===== src/rtl/apb_pkg.sv =====
// Shared types and defaults for the APB master bridge.
package apb_pkg;

  localparam int unsigned APB_ADDR_W  = 7;
  localparam int unsigned APB_DATA_W  = 8;
  localparam int unsigned APB_TIMEOUT = 16;

  typedef enum logic [1:0] {
    IDLE   = 2'd0,
    SETUP  = 2'd1,
    ACCESS = 2'd2
  } apb_state_t;

  // One-cycle response returned to the command side.
  typedef struct packed {
    logic [APB_DATA_W-1:0] rdata;
    logic                  err;
    logic                  timeout;
  } apb_rsp_t;

  // Watchdog counter width; a disabled watchdog still gets a 1-bit counter.
  function automatic int unsigned wdog_cnt_w(input int unsigned timeout);
    return (timeout == 32'd0) ? 32'd1 : $clog2(timeout + 32'd1);
  endfunction

endpackage


===== src/rtl/apb_master_bridge_if.sv =====
// Command/response and APB bus signals of the bridge.
interface apb_master_bridge_if #(
  parameter int unsigned ADDR_W = 7,
  parameter int unsigned DATA_W = 8
);
  logic              cmd_valid;
  logic              cmd_ready;
  logic              cmd_write;
  logic [ADDR_W-1:0] cmd_addr;
  logic [DATA_W-1:0] cmd_wdata;
  logic              rsp_valid;
  logic [DATA_W-1:0] rsp_rdata;
  logic              rsp_err;
  logic              rsp_timeout;
  logic              PSELx;
  logic              PENABLE;
  logic              PWRITE;
  logic [ADDR_W-1:0] PADDR;
  logic [DATA_W-1:0] PWDATA;
  logic [DATA_W-1:0] PRDATA;
  logic              PREADY;
  logic              PSLVERR;

  // Bridge view: drives cmd_ready, responses and the APB request side.
  modport master (
    input  cmd_valid, cmd_write, cmd_addr, cmd_wdata, PRDATA, PREADY, PSLVERR,
    output cmd_ready, rsp_valid, rsp_rdata, rsp_err, rsp_timeout,
           PSELx, PENABLE, PWRITE, PADDR, PWDATA
  );

  // Environment view: command source, response sink and APB completer.
  modport slave (
    output cmd_valid, cmd_write, cmd_addr, cmd_wdata, PRDATA, PREADY, PSLVERR,
    input  cmd_ready, rsp_valid, rsp_rdata, rsp_err, rsp_timeout,
           PSELx, PENABLE, PWRITE, PADDR, PWDATA
  );
endinterface


===== src/rtl/apb_wdog_counter.sv =====
// Saturating watchdog counting consecutive wait cycles of one APB access.
module apb_wdog_counter
  import apb_pkg::*;
#(
  parameter int unsigned TIMEOUT = 16
) (
  input  logic clk,
  input  logic rst_n,
  input  logic clear,
  input  logic enable,
  output logic expired
);

  localparam int unsigned      CNT_W    = wdog_cnt_w(TIMEOUT);
  localparam logic [CNT_W-1:0] CNT_MAX  = CNT_W'(TIMEOUT);
  localparam logic [CNT_W-1:0] CNT_LAST = (TIMEOUT == 32'd0) ? '0 : CNT_W'(TIMEOUT - 32'd1);

  logic [CNT_W-1:0] count_q;
  logic [CNT_W-1:0] count_d;

  // Next count: clear wins, otherwise count up and hold at TIMEOUT.
  always_comb begin
    count_d = count_q;
    if (clear) begin
      count_d = '0;
    end else if (enable && (count_q < CNT_MAX)) begin
      count_d = count_q + CNT_W'(1);
    end else begin
      count_d = count_q;
    end
  end

  // Counter register.
  always_ff @(posedge clk or negedge rst_n) begin
    if (!rst_n) begin
      count_q <= '0;
    end else begin
      count_q <= count_d;
    end
  end

  // Asserted when the current wait cycle makes the count reach TIMEOUT.
  assign expired = (TIMEOUT != 32'd0) && enable && (count_q == CNT_LAST);

endmodule


===== src/rtl/apb_master_bridge.sv =====
// APB initiator: one command per handshake, SETUP->ACCESS transfer,
// one-cycle response, watchdog abort when PREADY never arrives.
module apb_master_bridge
  import apb_pkg::*;
#(
  parameter int unsigned ADDR_W  = APB_ADDR_W,
  parameter int unsigned DATA_W  = APB_DATA_W,
  parameter int unsigned TIMEOUT = APB_TIMEOUT
) (
  input logic               PCLK,
  input logic               PRESETn,
  apb_master_bridge_if.master bus
);

  apb_state_t        state_q, state_d;
  logic              psel_q, psel_d;
  logic              penable_q, penable_d;
  logic              pwrite_q, pwrite_d;
  logic [ADDR_W-1:0] paddr_q, paddr_d;
  logic [DATA_W-1:0] pwdata_q, pwdata_d;
  logic              rsp_valid_q, rsp_valid_d;
  apb_rsp_t          rsp_q, rsp_d;
  logic              take_cmd_s;
  logic              cmd_ready_s;
  logic              wdog_en_s;
  logic              wdog_expired_s;

  // Only wait cycles of an access advance the watchdog.
  assign wdog_en_s = (state_q == ACCESS) && !bus.PREADY;

  apb_wdog_counter #(.TIMEOUT(TIMEOUT)) u_wdog (
    .clk     (PCLK),
    .rst_n   (PRESETn),
    .clear   (take_cmd_s),
    .enable  (wdog_en_s),
    .expired (wdog_expired_s)
  );

  // Next state, command capture and response generation.
  always_comb begin
    state_d     = state_q;
    pwrite_d    = pwrite_q;
    paddr_d     = paddr_q;
    pwdata_d    = pwdata_q;
    rsp_valid_d = 1'b0;
    rsp_d       = '0;
    take_cmd_s  = 1'b0;
    cmd_ready_s = 1'b0;
    case (state_q)
      IDLE: begin
        cmd_ready_s = 1'b1;
        if (bus.cmd_valid) begin
          take_cmd_s = 1'b1;
          state_d    = SETUP;
        end else begin
          state_d = IDLE;
        end
      end
      SETUP: begin
        state_d = ACCESS;
      end
      ACCESS: begin
        // PREADY is checked first so it beats a terminal watchdog count.
        if (bus.PREADY) begin
          cmd_ready_s = 1'b1;
          rsp_valid_d = 1'b1;
          rsp_d.err   = bus.PSLVERR;
          rsp_d.rdata = pwrite_q ? '0 : bus.PRDATA;
          if (bus.cmd_valid) begin
            take_cmd_s = 1'b1;
            state_d    = SETUP;
          end else begin
            state_d = IDLE;
          end
        end else if (wdog_expired_s) begin
          rsp_valid_d   = 1'b1;
          rsp_d.err     = 1'b1;
          rsp_d.timeout = 1'b1;
          state_d       = IDLE;
        end else begin
          state_d = ACCESS;
        end
      end
      default: begin
        state_d = IDLE;
      end
    endcase
    if (take_cmd_s) begin
      pwrite_d = bus.cmd_write;
      paddr_d  = bus.cmd_addr;
      pwdata_d = bus.cmd_write ? bus.cmd_wdata : '0;
    end else begin
      pwrite_d = pwrite_q;
      paddr_d  = paddr_q;
      pwdata_d = pwdata_q;
    end
    psel_d    = (state_d != IDLE);
    penable_d = (state_d == ACCESS);
  end

  // State, APB request and response registers.
  always_ff @(posedge PCLK or negedge PRESETn) begin
    if (!PRESETn) begin
      state_q     <= IDLE;
      psel_q      <= 1'b0;
      penable_q   <= 1'b0;
      pwrite_q    <= 1'b0;
      paddr_q     <= '0;
      pwdata_q    <= '0;
      rsp_valid_q <= 1'b0;
      rsp_q       <= '0;
    end else begin
      state_q     <= state_d;
      psel_q      <= psel_d;
      penable_q   <= penable_d;
      pwrite_q    <= pwrite_d;
      paddr_q     <= paddr_d;
      pwdata_q    <= pwdata_d;
      rsp_valid_q <= rsp_valid_d;
      rsp_q       <= rsp_d;
    end
  end

  assign bus.cmd_ready   = cmd_ready_s;
  assign bus.PSELx       = psel_q;
  assign bus.PENABLE     = penable_q;
  assign bus.PWRITE      = pwrite_q;
  assign bus.PADDR       = paddr_q;
  assign bus.PWDATA      = pwdata_q;
  assign bus.rsp_valid   = rsp_valid_q;
  assign bus.rsp_rdata   = rsp_q.rdata;
  assign bus.rsp_err     = rsp_q.err;
  assign bus.rsp_timeout = rsp_q.timeout;

endmodule


===== src/flat_wrapper.sv =====
// flat-port wrapper written by rule: the top's interface ports become plain ports
module apb_master_bridge_flat import apb_pkg::*;
#(
  parameter int unsigned ADDR_W  = APB_ADDR_W,
  parameter int unsigned DATA_W  = APB_DATA_W,
  parameter int unsigned TIMEOUT = APB_TIMEOUT
)
  (PCLK, PRESETn, bus_cmd_valid, bus_cmd_write, bus_cmd_addr, bus_cmd_wdata, bus_PRDATA, bus_PREADY, bus_PSLVERR, bus_cmd_ready, bus_rsp_valid, bus_rsp_rdata, bus_rsp_err, bus_rsp_timeout, bus_PSELx, bus_PENABLE, bus_PWRITE, bus_PADDR, bus_PWDATA);
  apb_master_bridge_if #(.ADDR_W(ADDR_W), .DATA_W(DATA_W)) bus_i ();
  input logic PCLK;
  input logic PRESETn;
  input wire logic [$bits(bus_i.cmd_valid)-1:0] bus_cmd_valid;
  input wire logic [$bits(bus_i.cmd_write)-1:0] bus_cmd_write;
  input wire logic [$bits(bus_i.cmd_addr)-1:0] bus_cmd_addr;
  input wire logic [$bits(bus_i.cmd_wdata)-1:0] bus_cmd_wdata;
  input wire logic [$bits(bus_i.PRDATA)-1:0] bus_PRDATA;
  input wire logic [$bits(bus_i.PREADY)-1:0] bus_PREADY;
  input wire logic [$bits(bus_i.PSLVERR)-1:0] bus_PSLVERR;
  output wire logic [$bits(bus_i.cmd_ready)-1:0] bus_cmd_ready;
  output wire logic [$bits(bus_i.rsp_valid)-1:0] bus_rsp_valid;
  output wire logic [$bits(bus_i.rsp_rdata)-1:0] bus_rsp_rdata;
  output wire logic [$bits(bus_i.rsp_err)-1:0] bus_rsp_err;
  output wire logic [$bits(bus_i.rsp_timeout)-1:0] bus_rsp_timeout;
  output wire logic [$bits(bus_i.PSELx)-1:0] bus_PSELx;
  output wire logic [$bits(bus_i.PENABLE)-1:0] bus_PENABLE;
  output wire logic [$bits(bus_i.PWRITE)-1:0] bus_PWRITE;
  output wire logic [$bits(bus_i.PADDR)-1:0] bus_PADDR;
  output wire logic [$bits(bus_i.PWDATA)-1:0] bus_PWDATA;
  assign bus_i.cmd_valid = bus_cmd_valid;
  assign bus_i.cmd_write = bus_cmd_write;
  assign bus_i.cmd_addr = bus_cmd_addr;
  assign bus_i.cmd_wdata = bus_cmd_wdata;
  assign bus_i.PRDATA = bus_PRDATA;
  assign bus_i.PREADY = bus_PREADY;
  assign bus_i.PSLVERR = bus_PSLVERR;
  assign bus_cmd_ready = bus_i.cmd_ready;
  assign bus_rsp_valid = bus_i.rsp_valid;
  assign bus_rsp_rdata = bus_i.rsp_rdata;
  assign bus_rsp_err = bus_i.rsp_err;
  assign bus_rsp_timeout = bus_i.rsp_timeout;
  assign bus_PSELx = bus_i.PSELx;
  assign bus_PENABLE = bus_i.PENABLE;
  assign bus_PWRITE = bus_i.PWRITE;
  assign bus_PADDR = bus_i.PADDR;
  assign bus_PWDATA = bus_i.PWDATA;
  apb_master_bridge #(.ADDR_W(ADDR_W), .DATA_W(DATA_W), .TIMEOUT(TIMEOUT)) u_core (.PCLK(PCLK), .PRESETn(PRESETn), .bus(bus_i));
endmodule

===== config.mk =====
export PLATFORM = ihp-sg13g2
export DESIGN_NAME = apb_master_bridge_flat
export DESIGN_NICKNAME = d
export VERILOG_FILES = /design/src/rtl/apb_pkg.sv /design/src/rtl/apb_master_bridge_if.sv /design/src/rtl/apb_wdog_counter.sv /design/src/rtl/apb_master_bridge.sv /design/src/flat_wrapper.sv
export SDC_FILE = /design/constraint.sdc
export NUM_CORES = 1
export LEC_CHECK = 0
export ABC_AREA = 1
export BUFFER_PORTS_ARGS = -buffer_cell sg13g2_buf_2
export CAP_MARGIN = 10
export CORE_MARGIN = 20
export CORE_UTILIZATION = 52
export DETAILED_ROUTE_END_ITERATION = 7
export GPL_TIMING_DRIVEN = 0
export PLACE_DENSITY = 0.87
export SETUP_SLACK_MARGIN = 0.2
export SLEW_MARGIN = 20
export SYNTH_ARGS = -nofsm -noshare
export SYNTH_HDL_FRONTEND = slang
export SYNTH_SLANG_ARGS = --single-unit

===== constraint.sdc =====
create_clock -name PCLK -period 2.5 [get_ports PCLK]
set_clock_uncertainty 0.1 [all_clocks]
set_input_delay 0.5 -clock PCLK [delete_from_list [all_inputs] [get_ports PCLK]]
set_output_delay 0.5 -clock PCLK [all_outputs]
set_load 0.05 [all_outputs]

==> results of run 1 <==
critical path: stages:
cell and delay [ns]:
buf_2 0.06, inv_4 0.03, a21oi_2 0.08, buf_2 0.17
flip-flops by register name (all words and copies together) (netlist names), 5 cells and up:
signal,count
u_core.bus.PWDATA,8
u_core.bus.rsp_rdata,8
u_core.bus.PADDR,7
u_core.u_wdog.count_q,5
metrics by stage:
step | area, um^2 | std cells
CTS | 3330 | 217
global route | 3330 | 217
finish | 3330 | 217
global placement | 3100 | 194
floorplan | 2580 | 136
detailed placement | 3170 | 203
how the worst max path moves through the flow:
stage,startpoint,to
after floorplan,bus_PREADY,u_core.bus.PWDATA[0]
final,bus_PREADY,bus_cmd_ready
after detailed placement,bus_PREADY,u_core.bus.PADDR[1]
after CTS,bus_PREADY,bus_cmd_ready
after global routing,bus_PREADY,u_core.bus.PADDR[1]
after global placement,bus_PREADY,bus_cmd_ready
metal layers:
| layer | wire [um] | vias up |
|---|---|---|
| Metal3 | 2470 | 12 |
| Metal1 | - | 607 |
| Metal2 | 2560 | 485 |
| Metal4 | 75 | 0 |
| Metal5 | 0 | - |
final cells by class:
class,instances,area [um^2]
flip-flops and latches,35,1710
fillers,205,1180
multi-input cells,80,688
repair buffers,67,591
clock buffers,9,131
inverters,18,103
plain buffers,3,70.8
clock inverters,5,27.2
power by group through the flow:
stage / logic (W) / clock network [W] / registers [W]
CTS: 0.000298 / 0.000268 / 0.000886
global route: 0.000313 / 0.000286 / 0.000891
finish: 0.000294 / 0.000262 / 0.000885
floorplan: 0.0000798 / 0 / 0.00101
global placement: 0.000287 / 0 / 0.000890
detailed placement: 0.000297 / 0 / 0.000894
synth_stat cells:
library cell / n
nand2_1: 37
dfrbpq_1: 35
inv_1: 17
o21ai_1: 10
nor2b_1: 8
nand2_2: 6
nor2_1: 5
buf_8: 3
nand3_1: 3
nor3_1: 3
a21oi_1: 2
nor2b_2: 2
a21oi_2: 1
inv_4: 1
nor2_2: 1
nor3_2: 1
xnor2_1: 1
logic make-up (layout without fill, tap and decap cells):
logic type,after synthesis,count (layout),synth area share [%]
simple gates,66,66,21.3
flops,35,35,66.5
buf+inv,21,102,6.76
compound gates,13,13,4.79
xor+xnor,1,1,0.563
==> results.ini, run 1 <==
[global_route]
gr-usage-all-layers_pct = 6.17
globalRoute.busiestLayer = Metal2
grt_overflow = 0
grt_pass1_wl_um = 7940
grt_use_metal2_pct = 14.9
first_global_vias = 1195
use_metal4_pct = 0
gr-usage-metal3_pct = 10.3
antenna_found_initial = 0
grt_max_degree = 9

[route]
wl_per_cell_um = 23.5
drtAntennaViolNets = 0
avgViaCountPerCell = 5.09
wirelength_um = 5100
vias = 1104
drtIter0Drc = 53
dr.pass1.iters = 4
drc = 0

[timing]
hold_viol_final = 0
max_clock_freq_mhz = 693
maxSlewHeadroom_pct = 91.2
final-max-slew-violation-count = 0
drv_fanout = 0
tightest_slew_ns = 0.222
period_share_pct = 57.7
setup_ws_ns = 1.06
finalSetupTns_ns = 0
whs_ns = 0.194
timing.final.crit_period_ns = 1.44
grt_setup_unrepaired = false
setup_violations = 0

[clock_tree]
htreeDepth = 3
clock-root-buffer = buf_4
ctsHoldBuffers = 0
cts_setup_buffers = 0
cts_buffer_depth = 2
worstSkewPairLatency_ns = 0.22
cts.clk_slew.worst_paths_ns = 0.04
clkSinkCount = 35
cts_tree = done
ctsResizeCount = 0
cts_buffers = 9

[power_and_ir_drop]
ir_drop_mv = 3.41
combPwrFrac_pct = 20.4
p_sw_w = 0.000352
power_w = 0.00144
p_leak_nw = 95.3
power_frac_seq_pct = 61.4
clkPwrFrac_pct = 18.2
powerDensity_nw_per_um2 = 434
p_sw_share_pct = 24.4
internal-power_w = 0.00109

[placement]
place_congestion = 0.597
hpwl_um = 4180
io_buffers = 58
place_ws_ns = 0.857

[worst_setup_path]
cp-end-kind = output port
path_max_fanout = 3
r2r.worst_path.cells = 8
arrival_ns = 0.84
r2r-end = u_core.bus.PADDR[1]
r2r_start = u_core.bus.PENABLE
required_ns = 1.90
timing_worst_setup_path_type = primary input to output port
r2r_slack_ns = 1.19
start_kind = primary input

[layout]
area_growth_pct = 29.1
drive_gt1_share_pct = 37.8
post-route-util_pct = 73.9
layout_common_cells = 58 x buf_2, 37 x nand2_1, 35 x dfrbpq_1
antenna_cells = 0
mostFrequentLayoutCell = buf_2
nets = 243

[logic_synthesis]
avgSynthCellArea_um2 = 18.9
syn_inst = 136
ys_ff_latch = 35
synthesis.nets = 165
synth_area_leaders = dfrbpq_1 67%, nand2_1 10%, inv_1 3.6%, o21ai_1 3.5%, nor2b_1 2.8%
syn_area_um2 = 2580
yosys.cell_types.count = 17
yosysWarnings = 1
yosysSeqAreaShare_pct = 66.5
yosysTopAreaCellShare_pct = 66.5
yosys.area.top_type = dfrbpq_1

[floorplanning]
dieArea_um2 = 12200
nWellTaps = 0
die_w_um = 110
start_util_pct = 57.2
dieHeight_um = 110
rows = 17
coreArea_um2 = 4500
io_pins = 59

[job]
max_cap_violations = 0

[worst_hold_path]
hold_class = flip-flop to flip-flop
min_from = u_core.bus.PADDR[2]
min_delay_worst_endpoint = u_core.bus.PADDR[2]
min_path_cells = 2

[outcome]
outcome = finished clean

No activity file was read; power rests on OpenSTA's default activity.
==> run 2, diff against run 1 <==
--- a/config.mk
+++ b/config.mk
@@ -5,14 +5,14 @@
 export SDC_FILE = /design/constraint.sdc
 export NUM_CORES = 1
 export LEC_CHECK = 0
-export ABC_AREA = 1
+export ABC_AREA = 0
 export BUFFER_PORTS_ARGS = -buffer_cell sg13g2_buf_2
 export CAP_MARGIN = 10
 export CORE_MARGIN = 20
-export CORE_UTILIZATION = 52
+export CORE_UTILIZATION = 49
 export DETAILED_ROUTE_END_ITERATION = 7
 export GPL_TIMING_DRIVEN = 0
-export PLACE_DENSITY = 0.87
+export PLACE_DENSITY = 0.82
 export SETUP_SLACK_MARGIN = 0.2
 export SLEW_MARGIN = 20
 export SYNTH_ARGS = -nofsm -noshare
==> constraint.sdc (replaced) <==
create_clock -name PCLK -period 1.4 [get_ports PCLK]
set_clock_uncertainty 0.1 [all_clocks]
set_input_delay 0.28 -clock PCLK [delete_from_list [all_inputs] [get_ports PCLK]]
set_output_delay 0.28 -clock PCLK [all_outputs]
set_load 0.05 [all_outputs]
==> run 2 against run 1 <==
Die area increased by 5.7%. Clock power increased by 79%. First-iteration DRC count is 38% higher. Wire length up 7.7%. Power increased by 87%. Synthesized cell count is 18% lower. Sequential power rose by 81%. Non-clock buffer count increased by 2. Global-route usage hardly changed. Worst hold slack lost 0.084 ns. Sequential cell count did not move. Largest power group unchanged. Highest routed layer unchanged.
==> results.ini, run 2 <==
[clock_tree]
clkSinkCount = 35  ; unchanged
ctsHoldBuffers = 0  ; unchanged
cts_buffers = 9  ; unchanged
cts.clk_slew.worst_paths_ns = 0.04  ; about the same
htreeDepth = 3  ; unchanged
cts_tree = done
worstSkewPairLatency_ns = 0.21  ; about the same
cts_buffer_depth = 2  ; unchanged
clock-root-buffer = buf_4

[worst_setup_path]
cpLargestDelayFamily = buffers and inverters
cp_common_cell = buf_8
slowest_stage = dfrbpq_2
path_cells = nor2b_2 -> nor2_2 -> nand2_2 -> buf_8 -> buf_8 -> inv_8 -> buf_16 -> buf_8 -> mux2_1
start_kind = flip-flop
timing_worst_setup_path_type = flip-flop to flip-flop
arrival_ns = 1.14  ; +0.30 ns
cp_num_buf_inv = 5  ; +2
path_max_fanout = 8  ; +5
cpPeakStageDelay_ns = 0.19  ; +0.02 ns
required_ns = 1.40  ; -0.50 ns
cp-end-kind = flip-flop

[route]
avgViaCountPerCell = 5.45  ; +7.1%
drc = 0  ; unchanged
wl_metal3_um = 2140  ; -13%
vias = 1057  ; -4.3%
wl_per_cell_um = 28.3  ; +20%
wl_metal4_um = 75  ; unchanged
dr.pass1.iters = 4  ; unchanged
wirelength_um = 5500  ; +7.7%
drtIter0Drc = 73  ; +38%
drt-metal2-wl_um = 3280  ; +28%
drtAntennaViolNets = 0  ; unchanged

[global_route]
grt_max_degree = 9  ; unchanged
grt_overflow = 0  ; unchanged
first_global_vias = 1178  ; -1.4%
antenna_found_initial = 0  ; unchanged
grt_pass1_wl_um = 8270  ; +4.1%
gr-usage-all-layers_pct = 6.14  ; -0.031 points

[placement]
placed_area_um2 = 3240  ; +2.3%
io_buffers = 58  ; unchanged
hpwl_um = 4390  ; +5.0%
place_congestion = 0.527  ; -12%

[power_and_ir_drop]
powerDensity_nw_per_um2 = 783  ; +81%
ir_drop_mv = 9.29  ; +170%
p_leak_nw = 123  ; +29%

[floorplanning]
dieHeight_um = 114  ; +2.8%
dieArea_um2 = 12900  ; +5.7%
coreArea_um2 = 4960  ; +10%
start_util_pct = 53.3  ; -3.9 points
nWellTaps = 0  ; unchanged
die_w_um = 114  ; +2.8%
io_pins = 59  ; unchanged
rows = 18  ; +1

[logic_synthesis]
syn_area_um2 = 2650  ; +2.7%
yosys.area.top_type = dfrbpq_1
syn_inst = 111  ; -18%
yosysWarnings = 1  ; unchanged
yosys-top-cells-count = 35 x dfrbpq_1, 16 x and2_1, 10 x mux2_2
ys_ff_latch = 35  ; unchanged
yosysTopAreaCellShare_pct = 64.8  ; -1.8 points
synth_area_leaders = dfrbpq_1 65%, mux2_2 7.5%, and2_1 5.5%, mux2_1 4.1%, o21ai_1 2.4%
yosys.cell_types.count = 26  ; +9
avgSynthCellArea_um2 = 23.8  ; +26%
synth_ff_type = dfrbpq_1
yosysMostFrequentCell = dfrbpq_1
synthesis.nets = 140  ; -15%
yosysSeqAreaShare_pct = 64.8  ; -1.8 points

[timing]
maxSlewHeadroom_pct = 90.7  ; -0.46 points
timing.final.crit_period_ns = 1.15
final-max-slew-violation-count = 0  ; unchanged
hold_viol_final = 0  ; unchanged
setup_violations = 0  ; unchanged
drv_fanout = 0  ; unchanged
max_clock_freq_mhz = 873
period_share_pct = 81.8
grt_setup_unrepaired = false
tightest_slew_ns = 0.233  ; +0.0116 ns

[layout]
antenna_cells = 0  ; unchanged
post-route-cell-area_um2 = 3450  ; +3.8%
mostFrequentLayoutCell = buf_2
drive_gt1_share_pct = 45.9  ; +8.1 points
post-route-util_pct = 69.5  ; -4.3 points
layout_common_cells = 58 x buf_2, 34 x dfrbpq_1, 16 x and2_1
area_growth_pct = 30.4
nets = 220  ; -9.5%

[outcome]
outcome = finished clean

[worst_hold_path]
hold_class = primary input to flip-flop

[job]
max_cap_violations = 0  ; unchanged

[run 2: cell types whose count changed after synthesis, moves of 3 or more]
cell | previous run | this run
mux2_1 | 0 | 6
nand2_2 | 6 | 1
and2_1 | 0 | 16
nand3_1 | 3 | 0
nor2b_1 | 8 | 2
nand2_1 | 37 | 4
mux2_2 | 0 | 10
inv_1 | 17 | 4
o21ai_1 | 10 | 7
[run 2: cell families (layout without fill, tap and decap cells)]
kind of cell,count (synthesis),after routing,share of synthesized area [%]
muxes,16,16,11.7
DFF,35,35,64.8
buffers and inverters,8,91,4.39
AOI/OAI and AO/OA,10,10,3.63
xor gates and xnor gates,3,3,1.64
and+or+nand+nor,39,39,13.9
[run 2: final timing paths]
kind | start | cells past startpoint | end | slack, ns
min in group asynchronous | PRESETn | 2 | u_core.bus.rsp_rdata[5] | 0.34
worst max-delay path | u_core.bus.PENABLE | 9 | u_core.bus.PWDATA[0] | 0.25
worst min-delay path | bus_PRDATA[1] | 2 | u_core.bus.rsp_rdata[1] | 0.11
max in group asynchronous | PRESETn | 3 | u_core.bus.rsp_err | 0.56
worst min register to register | u_core.bus.PWDATA[1] | 1 | u_core.bus.PWDATA[1] | 0.22
worst max register to register | u_core.bus.PENABLE | 9 | u_core.bus.PWDATA[0] | 0.25
[run 2: cell type report]
| cell class | count | area (um^2) |
|---|---|---|
| multi-input combinational | 68 | 822 |
| timing repair buffer | 69 | 639 |
| sequential | 35 | 1720 |
| clock buffer | 9 | 131 |
| clock inverter | 5 | 27.2 |
| inverter | 5 | 39.9 |
| fill | 217 | 1510 |
| buffer | 3 | 76.2 |
[run 2: routing by layer]
layer   vias up  track usage (%)  share of wire (%)
Metal1      564                -                  -
Metal2      475             17.1                 60
Metal3       18             8.58                 39
Metal4        0                0                1.4
Metal5        -                0                  0
[run 2: repair_timing]
| action | CTS | global route |
|---|---|---|
| endpoints found under the setup margin | 21 | 2 |
| cloned | 0 | 0 |
| gates resized for setup | 6 | 1 |
| setup buffers | 2 | 0 |
| pin swaps | 0 | 1 |
[run 2: power breakdown]
group / switching (W) / internal (W)
sequential: 0.0000535 / 0.00155
clock: 0.000222 / 0.000246
combinational: 0.000385 / 0.000249
total: 0.000661 / 0.00204
[run 2: metrics by stage]
step | instances | TNS (ns) | worst slack [ns] | hold slack [ns] | total power, W
2_1_floorplan | 111 | 0 | 0.157 | 0.192 | 0.00203
3_3_place_gp | 169 | 0 | 0.257 | 0.208 | 0.00220
3_5_place_dp | 178 | -1.98 | -0.288 | 0.209 | 0.00224
4_1_cts | 194 | 0 | 0.235 | 0.103 | 0.00272
5_1_grt | 194 | 0 | 0.205 | 0.0919 | 0.00280
6_report | 194 | 0 | 0.255 | 0.110 | 0.00270
==> run 3, diff against run 2 <==
==> constraint.sdc (replaced) <==
create_clock -name PCLK -period 1.2 [get_ports PCLK]
set_clock_uncertainty 0.1 [all_clocks]
set_input_delay 0.24 -clock PCLK [delete_from_list [all_inputs] [get_ports PCLK]]
set_output_delay 0.24 -clock PCLK [all_outputs]
set_load 0.05 [all_outputs]
==> run 3 against run 2 <==
Combinational power rose by 23%. First-iteration DRC count fell by 49%. Global-route usage fell by 0.40 points. Final cell count rose by 5.2%. Sequential cell count did not move. Clock-buffer cell count rose by 2. Utilization rose by 3.2 points. Final area rose by 4.6%. Sequential share of layout area fell by 2.1 points. Via count fell by 2.2%. Critical path type unchanged.
==> results.ini, run 3 (same netlist as run 2, synthesis figures left out) <==
[outcome]
outcome = finished clean

[timing]
finalSetupTns_ns = 0  ; unchanged
timing.final.crit_period_ns = 1.08  ; -0.0679 ns
maxSlewHeadroom_pct = 90.3  ; -0.35 points
hold_viol_final = 0  ; unchanged
period_share_pct = 89.8  ; +8.0 points
drv_fanout = 0  ; unchanged
grt_setup_unrepaired = true
whs_ns = 0.0721  ; -0.0378 ns
setup_violations = 0  ; unchanged
final-max-slew-violation-count = 0  ; unchanged
max_clock_freq_mhz = 928  ; +6.3%
tightest_slew_ns = 0.242  ; +0.00885 ns

[clock_tree]
worstSkewPairLatency_ns = 0.22  ; about the same
cts.clk_slew.worst_paths_ns = 0.04  ; about the same
clkSinkCount = 35  ; unchanged
htreeDepth = 3  ; unchanged
clock-root-buffer = buf_4
cts_tree = done
cts_buffer_depth = 2  ; unchanged
ctsHoldBuffers = 0  ; unchanged
cts_buffers = 9  ; unchanged

[route]
vias = 1034  ; -2.2%
drtAntennaViolNets = 0  ; unchanged
drc = 0  ; unchanged
dr.pass1.iters = 4  ; unchanged
drtIter0Drc = 37  ; -49%
avgViaCountPerCell = 5.07  ; -7.0%
wl_per_cell_um = 25.4  ; -10%
wirelength_um = 5180  ; -5.8%

[floorplanning]
nWellTaps = 0  ; unchanged
io_pins = 59  ; unchanged
dieHeight_um = 114  ; unchanged
rows = 18  ; unchanged
dieArea_um2 = 12900  ; unchanged
coreArea_um2 = 4960  ; unchanged
start_util_pct = 53.3  ; unchanged
die_w_um = 114  ; unchanged

[worst_setup_path]
required_ns = 1.20  ; -0.20 ns
cp-end-kind = flip-flop
start_kind = flip-flop
arrival_ns = 1.08  ; -0.06 ns
path_max_fanout = 6  ; -2
timing_worst_setup_path_type = flip-flop to flip-flop

[global_route]
gr-usage-all-layers_pct = 5.74  ; -0.40 points
grt_overflow = 0  ; unchanged
antenna_found_initial = 0  ; unchanged
grt_max_degree = 9  ; unchanged
first_global_vias = 1145  ; -2.8%
grt_pass1_wl_um = 7690  ; -7.0%

[layout]
mostFrequentLayoutCell = buf_2
drive_gt1_share_pct = 47.5  ; +1.7 points
antenna_cells = 0  ; unchanged
layout_common_cells = 60 x buf_2, 32 x dfrbpq_1, 16 x and2_1, 16 x buf_1
n_fill_cell = 224  ; +3.2%
area_growth_pct = 36.4
nets = 228  ; +3.6%

[power_and_ir_drop]
p_leak_nw = 113  ; -7.9%
powerDensity_nw_per_um2 = 893  ; +14%
ir_drop_mv = 13.7  ; +47%
power_w = 0.00322  ; +19%

[job]
max_cap_violations = 0  ; unchanged

[placement]
place_congestion = 0.551  ; +4.4%
io_buffers = 58  ; unchanged
hpwl_um = 4010  ; -8.7%

[worst_hold_path]
hold_class = primary input to flip-flop

==> run 3: cell types whose count changed in the layout (fill, tap and decap cells not counted), sizes merged <==
| cell | delta |
|---|---|
| buf | +10 |
==> run 3: path summary, 6_finish.rpt <==
| check | startpoint | endpoint | slack, ns | cells past startpoint |
|---|---|---|---|---|
| worst max-delay path | u_core.bus.PENABLE | u_core.bus.PWDATA[0] | 0.12 | 9 |
| worst min-delay path | bus_PRDATA[4] | u_core.bus.rsp_rdata[4] | 0.07 | 2 |
| worst max register to register | u_core.bus.PENABLE | u_core.bus.PWDATA[0] | 0.12 | 9 |
| worst min register to register | u_core.bus.PWDATA[2] | u_core.bus.PWDATA[2] | 0.22 | 1 |
| max in group asynchronous | PRESETn | u_core.bus.PWDATA[0] | 0.39 | 3 |
| min in group asynchronous | PRESETn | u_core.u_wdog.count_q[4] | 0.32 | 2 |
==> run 3: layout make-up <==
| type | count | area [um^2] | share of cell area (%) |
|---|---|---|---|
| Clock buffer | 11 | 145 | 4.02 |
| Multi-Input combinational cell | 68 | 835 | 23.1 |
| Clock inverter | 5 | 27.2 | 0.754 |
| Timing Repair Buffer | 77 | 767 | 21.3 |
| Inverter | 5 | 39.9 | 1.11 |
| Sequential cell | 35 | 1720 | 47.6 |
| Buffer | 3 | 76.2 | 2.11 |
==> run 3: metrics by stage <==
step	setup slack, ns	cell area (um^2)	cells	util (%)
after global routing	0.0930	3610	204	72.7
after CTS	0.124	3560	202	71.7
final	0.123	3610	204	72.7
after floorplan	-0.0432	2650	111	-
after detailed placement	-0.401	3240	178	65.3
after global placement	0.106	3180	169	64.0
==> run 3: power by group <==
part | total [W] | internal (W) | switching, W
clock network | 0.000577 | 0.000306 | 0.000271
logic | 0.000778 | 0.000330 | 0.000448
registers | 0.00187 | 0.00181 | 0.0000611
total | 0.00322 | 0.00244 | 0.000780
==> run 3: per-layer routing <==
| metal | wire length [um] | share of wire (%) | vias up | track usage (%) |
|---|---|---|---|---|
| Metal1 | - | - | 582 | - |
| Metal2 | 2670 | 52 | 448 | 14.1 |
| Metal3 | 2500 | 48 | 4 | 9.46 |
| Metal4 | 6 | 0.12 | 0 | 0 |
| Metal5 | 0 | 0 | - | 0 |
==> run 3: timing repair <==
action / 4_1_cts / 5_1_grt
setup buffers: 8 / 2
pin swaps: 1 / 4
gates resized for setup: 10 / 8
endpoints found under the setup margin: 21 / 32
==> run 3: worst max-delay path, cell delays in order, from the launching register on <==
cell	delay (ns)
dfrbpq_2	0.19
nor2b_2	0.09
nor2_2	0.07
nand2_2	0.06
buf_8	0.08
buf_16	0.07
inv_8	0.02
buf_16	0.06
buf_16	0.06
mux2_1	0.15
